$ cat config.mk
export PLATFORM = asap7
export DESIGN_NAME = gc_issue_scheduler
export DESIGN_NICKNAME = d
export VERILOG_FILES = /design/src/rtl/gc_issue_scheduler.sv
export SDC_FILE = /design/constraint.sdc
export NUM_CORES = 1
export LEC_CHECK = 0
export BUFFER_PORTS_ARGS = -buffer_cell BUFx2_ASAP7_75t_R
export CAP_MARGIN = 25
export CORE_UTILIZATION = 45
export CORNER = BC
export CTS_CLUSTER_SIZE = 14
export DETAILED_ROUTE_END_ITERATION = 6
export PLACE_DENSITY = 0.62
export SYNTH_ARGS = -nofsm -noshare
export SYNTH_HDL_FRONTEND = slang
export SYNTH_SLANG_ARGS = --single-unit
$ cat constraint.sdc
# times in ps, capacitances in fF
create_clock -name clk -period 470 [get_ports clk]
set_clock_uncertainty 5 [all_clocks]
set_input_delay 94 -clock clk [delete_from_list [all_inputs] [get_ports clk]]
set_output_delay 94 -clock clk [all_outputs]
set_load 1 [all_outputs]
$ cat src/rtl/gc_issue_scheduler.sv
// Issue scheduler for a garbled-circuit engine: walks gate ids in order and stalls any
// gate whose input label is still inside the L-cycle garbling pipeline.
module gc_issue_scheduler #(
  parameter int S = 20,
  parameter int L = 10  // NR_AES: AES-128 round count, one pipeline stage per round
) (
  input  logic         clk,
  input  logic         rst,
  input  logic         start,
  input  logic [S-1:0] num_gates,
  input  logic         dep0_v,
  input  logic [S-1:0] dep0_gid,
  input  logic         dep1_v,
  input  logic [S-1:0] dep1_gid,
  input  logic         is_xor,
  output logic [S-1:0] gid,
  output logic         issue,
  output logic         const_en,
  output logic         busy,
  output logic         done,
  output logic [15:0]  stall_cnt
);

  typedef enum logic [2:0] {IDLE, KEYS, CONST, ISSUE, DRAIN} state_t;

  state_t         state_reg, state_next;
  logic [S-1:0]   num_gates_reg;
  logic [S-1:0]   gid_reg;
  logic [15:0]    stall_reg;
  logic           hold_reg;
  logic [L-1:0]   sb_v_reg;
  logic [S-1:0]   sb_gid_reg [L];

  logic [L-1:0]   hit0, hit1;
  logic           hazard;
  logic           sb_any;
  logic           issue_ok;
  logic           last_issue;
  logic           accept;

  genvar gi;
  generate
    for (gi = 0; gi < L; gi++) begin : g_hit
      assign hit0[gi] = sb_v_reg[gi] && (sb_gid_reg[gi] == dep0_gid);
      assign hit1[gi] = sb_v_reg[gi] && (sb_gid_reg[gi] == dep1_gid);
    end
  endgenerate

  assign hazard     = (dep0_v && |hit0) || (dep1_v && |hit1);
  assign sb_any     = |sb_v_reg;
  assign issue_ok   = (state_reg == ISSUE) && !hazard && (gid_reg < num_gates_reg);
  assign last_issue = issue_ok && (gid_reg == num_gates_reg - 1'b1);
  assign accept     = (state_reg == IDLE) && start;

  always_ff @(posedge clk or negedge rst) begin
    if (!rst) begin
      state_reg <= IDLE;
    end else begin
      state_reg <= state_next;
    end
  end

  always_comb begin
    state_next = state_reg;
    case (state_reg)
      IDLE:    if (start) state_next = KEYS;
      KEYS:    state_next = CONST;
      CONST:   state_next = (num_gates_reg == '0) ? DRAIN : ISSUE;
      ISSUE:   if (last_issue) state_next = DRAIN;
      DRAIN:   if (!sb_any && !hold_reg) state_next = IDLE;
      default: state_next = IDLE;
    endcase
  end

  always_comb begin
    issue    = issue_ok;
    const_en = (state_reg == CONST);
    busy     = (state_reg != IDLE);
    done     = (state_reg == DRAIN) && !sb_any && !hold_reg;
  end

  // An empty netlist lingers one cycle in DRAIN so done lands two cycles after const_en.
  always_ff @(posedge clk or negedge rst) begin
    if (!rst) begin
      num_gates_reg <= '0;
      gid_reg       <= '0;
      stall_reg     <= '0;
      hold_reg      <= 1'b0;
    end else begin
      hold_reg <= (state_reg == CONST) && (num_gates_reg == '0);
      if (accept) begin
        num_gates_reg <= num_gates;
        gid_reg       <= '0;
        stall_reg     <= '0;
      end else begin
        if (issue_ok) gid_reg <= gid_reg + 1'b1;
        if ((state_reg == ISSUE) && hazard && (stall_reg != 16'hFFFF))
          stall_reg <= stall_reg + 16'd1;
      end
    end
  end

  // Only gates that really occupy the AES pipeline are tracked; free-XOR gates finish at issue.
  always_ff @(posedge clk or negedge rst) begin
    if (!rst) begin
      for (int i = 0; i < L; i++) begin
        sb_v_reg[i]   <= 1'b0;
        sb_gid_reg[i] <= '0;
      end
    end else begin
      sb_v_reg[0]   <= issue_ok && !is_xor;
      sb_gid_reg[0] <= gid_reg;
      for (int i = 1; i < L; i++) begin
        sb_v_reg[i]   <= sb_v_reg[i-1];
        sb_gid_reg[i] <= sb_gid_reg[i-1];
      end
    end
  end

  assign gid       = gid_reg;
  assign stall_cnt = stall_reg;

endmodule

# ---- Word level (Yosys, flattened, before mapping)
# Cells that the tools add are included.
# Widths: inputs -> output; s select.
dict set report op_classes {
  addsub 3
  mux 9
  n_reduce_logical 47
  order_cmp 1
  n_eq_ne 29
}
# cell n
set op_table {}
lappend op_table {{$eq 20x20->1} 21}
lappend op_table {{$mux 20} 2}
lappend op_table {{$logic_and 1x1->1} 33}
lappend op_table {{$mux 16} 2}
lappend op_table {{$reduce_or 10->1} 3}
lappend op_table {{$add 20x1->20 const B} 1}
lappend op_table {{$logic_not 20->1} 1}
lappend op_table {{$lt 20x20->1} 1}
lappend op_table {{$sub 20x1->20 const B} 1}
lappend op_table {{$add 16x1->16 const B} 1}
lappend op_table {{$ne 16x16->1 const B} 1}
lappend op_table {{$pmux 3 s5} 1}
lappend op_table {{$mux 3} 4}
lappend op_table {{$eq 3x2->1 const B} 2}
lappend op_table {{$ne 2x2->1 const B} 3}
lappend op_table {{$logic_not 1->1} 4}
lappend op_table {{$reduce_bool 2->1} 2}
lappend op_table {{$eq 3x1->1 const B} 1}
lappend op_table {{$eq 3x3->1 const B} 1}
lappend op_table {{$logic_not 3->1} 1}
lappend op_table {{$reduce_and 3->1} 1}
lappend op_table {{$reduce_bool 3->1} 1}
lappend op_table {{$logic_or 1x1->1} 1}
dict set report word_totals {
  wordCells 105
  register_bits 270
  output_inout_bits 40
}

# ---- Depth between registers and ports, before layout
dict set report depth {
  word_depth 11
  ltp_mapped 13
  depth_no_buf 10
}

# ---- Worst setup path before layout
# Ideal clock, no wire load.
dict set report synth_path {
  kind {input-to-output}
  startpoint {in dep0_gid[19]}
  endpoint {out issue}
  setup_slack_ps 57.5
  stages 10
  arrival_time_ps 313.5
  n_path_buf 3
  cell_sequence {BUFx3 > BUFx4f > OA222x2 > AND2x2 > AO33x2 > OR5x1 > OA31x2 > OR3x4 > INVx8 > BUFx12f}
}
dict set report synth_via {
  elab_chain_cells 8
}
# item line_no
set synth_rtl {}
lappend synth_rtl {{start: declaration} 12} ;# input logic [S-1:0] dep0_gid,
lappend synth_rtl {{$eq 20x20->1} 44} ;# assign hit0[gi] = sb_v_reg[gi] && (sb_gid_reg[gi] == dep0_gid);
lappend synth_rtl {{$logic_and 1x1->1} 44}
lappend synth_rtl {{$reduce_or 10->1 (*)} 49} ;# assign hazard = (dep0_v && |hit0) || (dep1_v && |hit1);
lappend synth_rtl {{$logic_and 1x1->1 (*)} 49}
lappend synth_rtl {{$logic_or 1x1->1 (*)} 49}
lappend synth_rtl {{$logic_not 1->1 (*)} 51} ;# assign issue_ok = (state_reg == ISSUE) && !hazard && (gid_reg < num_gates_reg);
lappend synth_rtl {{$logic_and 1x1->1 (*) (2 in a row)} 51}
lappend synth_rtl {{end: declaration} 17} ;# output logic issue,
# Mark *: on every way between the ends. The rest lies on a longest branch, timed or not.

# ---- Final worst setup path
dict set report layout_path {
  startpoint {in dep0_gid[0]}
  endpoint {out issue}
}
# Same word-level chain as after synthesis.

==> results.md <==
* Distinct cells, synth at 45
* Dpl cells at around 2,100
* Syn Std Cell Area at 241 µm²
* Reg2Reg Capture Point: gid[5]
* Adder-cell share of the synthesized area at 0.163%
* Total grt overflow at 0
* Max FFs per register at 200
* Post-synthesis area per instance at between 0.15 and 0.2 µm²
* Final Total Pwr at ~1.9 mW
* Final hold vios at 0
* CORE AREA at about 530 µm²
* Leakage at between 100 and 150 nW
* # diodes at 0
* PD cells at around 7200 mW/mm²
* Tcrit/Tclk final at a little over nine tenths
* Share of cells above drive strength 1 at between 30% and 40%
* # setup viols final at 0
* Reg-to-reg slack, setup at between 90 and 100 ps
* Global-route wire length before repair at around 9800 µm
* Nets at 1,989
* Largest family of logic cells by synthesized area: XOR/XNOR gates
* Post_cts resized at 0
* Simple-Gate Fraction of Synth Area at between 10% and 20%
* Routed WL at roughly 7000 µm
* Hold Crit Class: in -> reg
* #FFs+latches synth at 270
* Worst Setup End Kind: primary output
* Final setup TNS at 0 ps
* Post-synth top area share at 42.4%
* CTS Sinks at 270
* Routability cong. at about 0.66
* Vias after detailed routing at roughly 17,000
* Worst Reg2Reg Path Length in Cells at 11
* Relative slew slack at between 40% and 50%
* Critical Path Fanout Max at 9
* Synth warnings at 1
* Worst Setup Start Kind: input pin
* Primary FF master, synth: DFFASRHQNx1
* Reg2reg start: gid[13]
* Design Area, Final at 269 µm²
* Ys async rst share at 100%
* PortBufs at 105
* Top Ports at between 100 and 150
* Setup Fix Bufs, Post-CTS at 0
* Placed wire-length estimate at 5450 µm
* Largest buffer count on any clock path at 3
* Setup crit start: dep0_gid[0]
* Critical path required time at 371 ps
* Max-cap violations at 0
* Filler instances at ~2,700
* Synth top area cells: DFFASRHQNx1, XNOR2x2, INVx1
* Multi-input logic area at ~120 µm²
* Sequential-to-total area share from yosys stat at between 40% and 50%
* Post-DRT Antenna Nets at 0
* Hold Buf Count CTS at 0
* Xor/xnor cell area share of the yosys netlist at about 20%
* Final core occ at between 50% and 60%
* Status: completed
* Final slew viol count at 0
* CTS buffer count at 23
* DRC viols at 0
* RSZ-0062 raised after global routing: false
* Die ar. at between 600 and 700 µm²
* Die Ht at roughly 25 µm
* Initial Util at between 40% and 50%
* Latest clock arrival within the worst-skew pair at ~73 ps
* Final Non-Filler Cells at between 2,000 and 2,500
* Syn Inst Count at roughly 1,600
* Area growth from synthesis to layout at 11.6%
* CTS tree: done
* Largest area contributor in the netlist: DFFASRHQNx1
* Htree depth at 1
* Worst EP arrival at about 350 ps
* Die boundary width at approximately 25 µm
* Vias in the first global route at 14,800
* Clock root cell: BUFx8
* Achievable frequency at 2230 MHz
* Post-Place Cell Area at approximately 260 µm²
* GRT Total Usage at around an eighth
* Post-synthesis compound-gate area fraction at ~14%
* Tmin final at around 450 ps
* Maximum vdd drop at approximately 2.7 mV
* Via-to-Cell Ratio at 8.25
* Drt wl/cell at approximately 3.4 µm
* Site Rows at 85
* Drt first-iter violations at a little under 400
* Worst setup path class: in -> out
* Worst Tran Pin Value at around 160 ps
* First-pass DRT Iterations at 4
* Crit path capture: issue
* Largest net degree at the start of global routing at ~60
* Worst-path clk slew at ~11 ps
* FF/Latch Area at a little over 100 µm²
[critical path: stages]
cell	delay [ps]
BUFx2	25
BUFx3	25
XNOR2x2	26
OR4x1	23
OR4x1	30
OR5x1	38
NAND2x1	13
OA31x2	20
OR3x4	19
INVx8	6
BUFx2	14
[cells in the mapped netlist (4+ instances only)]
cell type    instances
XOR2x2              70
AO222x2             15
BUFx6f               7
OA31x2               5
AND2x2              26
AND5x1              17
DFFASRHQNx1        270
NAND3x1              4
AND3x1              40
NOR2x1              42
AOI22x1              5
AND4x1              28
AO32x1               4
OR3x1               49
OA211x2             25
XNOR2x2            239
NAND2x1             33
AO21x1              55
INVx1              276
NOR3x1               5
OR4x1               80
AO221x1             15
BUFx2               40
AOI21x1              7
OA21x2              11
BUFx3               19
OR5x1               24
OAI22x1             29
OR2x2               25
OAI21x1             19
AO31x2              11
OA22x2               4
AO22x1              36
OA33x2               9
[layer usage]
metal / global-route usage [%] / vias to the layer above / routed length [µm]
M1: - / 5728 / -
M2: 29.0 / 9890 / 2370
M7: 0 / - / 0
M5: 3.51 / 0 / 305
M6: 0 / 0 / 0
M4: 3.18 / 232 / 814
M3: 27.6 / 1424 / 3550
[metrics by stage]
step,hold WS [ps],setup slack [ps]
detailed placement,34.8,30.5
floorplan,31.5,57.5
global placement,35.1,28.2
global route,20.1,17.0
CTS,20.4,21.4
finish,23.6,22.0
[placed cells by master (no fill, tap or decap), drive strengths merged, types with 26 or more instances in the layout]
| master | synthesis | final |
|---|---|---|
| OR4 | 80 | 80 |
| INV | 277 | 278 |
| AND2 | 26 | 26 |
| OAI22 | 29 | 29 |
| AO21 | 55 | 55 |
| BUF | 72 | 159 |
| XOR2 | 70 | 70 |
| AND3 | 43 | 43 |
| NAND2 | 33 | 33 |
| OR3 | 50 | 50 |
| NOR2 | 42 | 42 |
| XNOR2 | 239 | 239 |
| TIEHI | 1 | 270 |
| AO22 | 36 | 36 |
| DFFASRHQN | 270 | 270 |
| AND4 | 28 | 28 |
[area by class of cell]
class	instances	area share, %
multi-input combinational	945	44.6
sequential	270	38.0
inverter	277	4.54
tie	270	4.39
timing repair buffer	136	3.89
clock buffer	23	2.58
tap	170	1.84
clock inverter	2	0.184
[how the worst min path moves through the flow]
stage / from / end / slack (ps) / cells past startpoint
floorplan: sb_v_reg[6] / sb_v_reg[7] / 31 / 1
global placement: stall_cnt[5] / stall_cnt[5] / 35 / 1
detailed placement: stall_cnt[5] / stall_cnt[5] / 35 / 1
CTS: is_xor / sb_v_reg[0] / 20 / 2
global route: is_xor / sb_v_reg[0] / 20 / 2
finish: is_xor / sb_v_reg[0] / 24 / 2
[cells by family after synthesis]
kind of cell / count (synthesis)
other: 1
flip-flops: 270
XOR/XNOR: 309
AO/OA/AOI/OAI: 256
adder cells (fa/ha/maj): 3
AND/OR/NAND/NOR: 377
buffers and inverters: 349
[where the power goes]
| group | leakage, nW | switching, mW | internal [mW] |
|---|---|---|---|
| sequential | 29.6 | 0.0730 | 0.658 |
| clock | 7.23 | 0.335 | 0.424 |
| combinational | 109 | 0.206 | 0.246 |
Note: power is estimated with default switching activity, not from simulation.
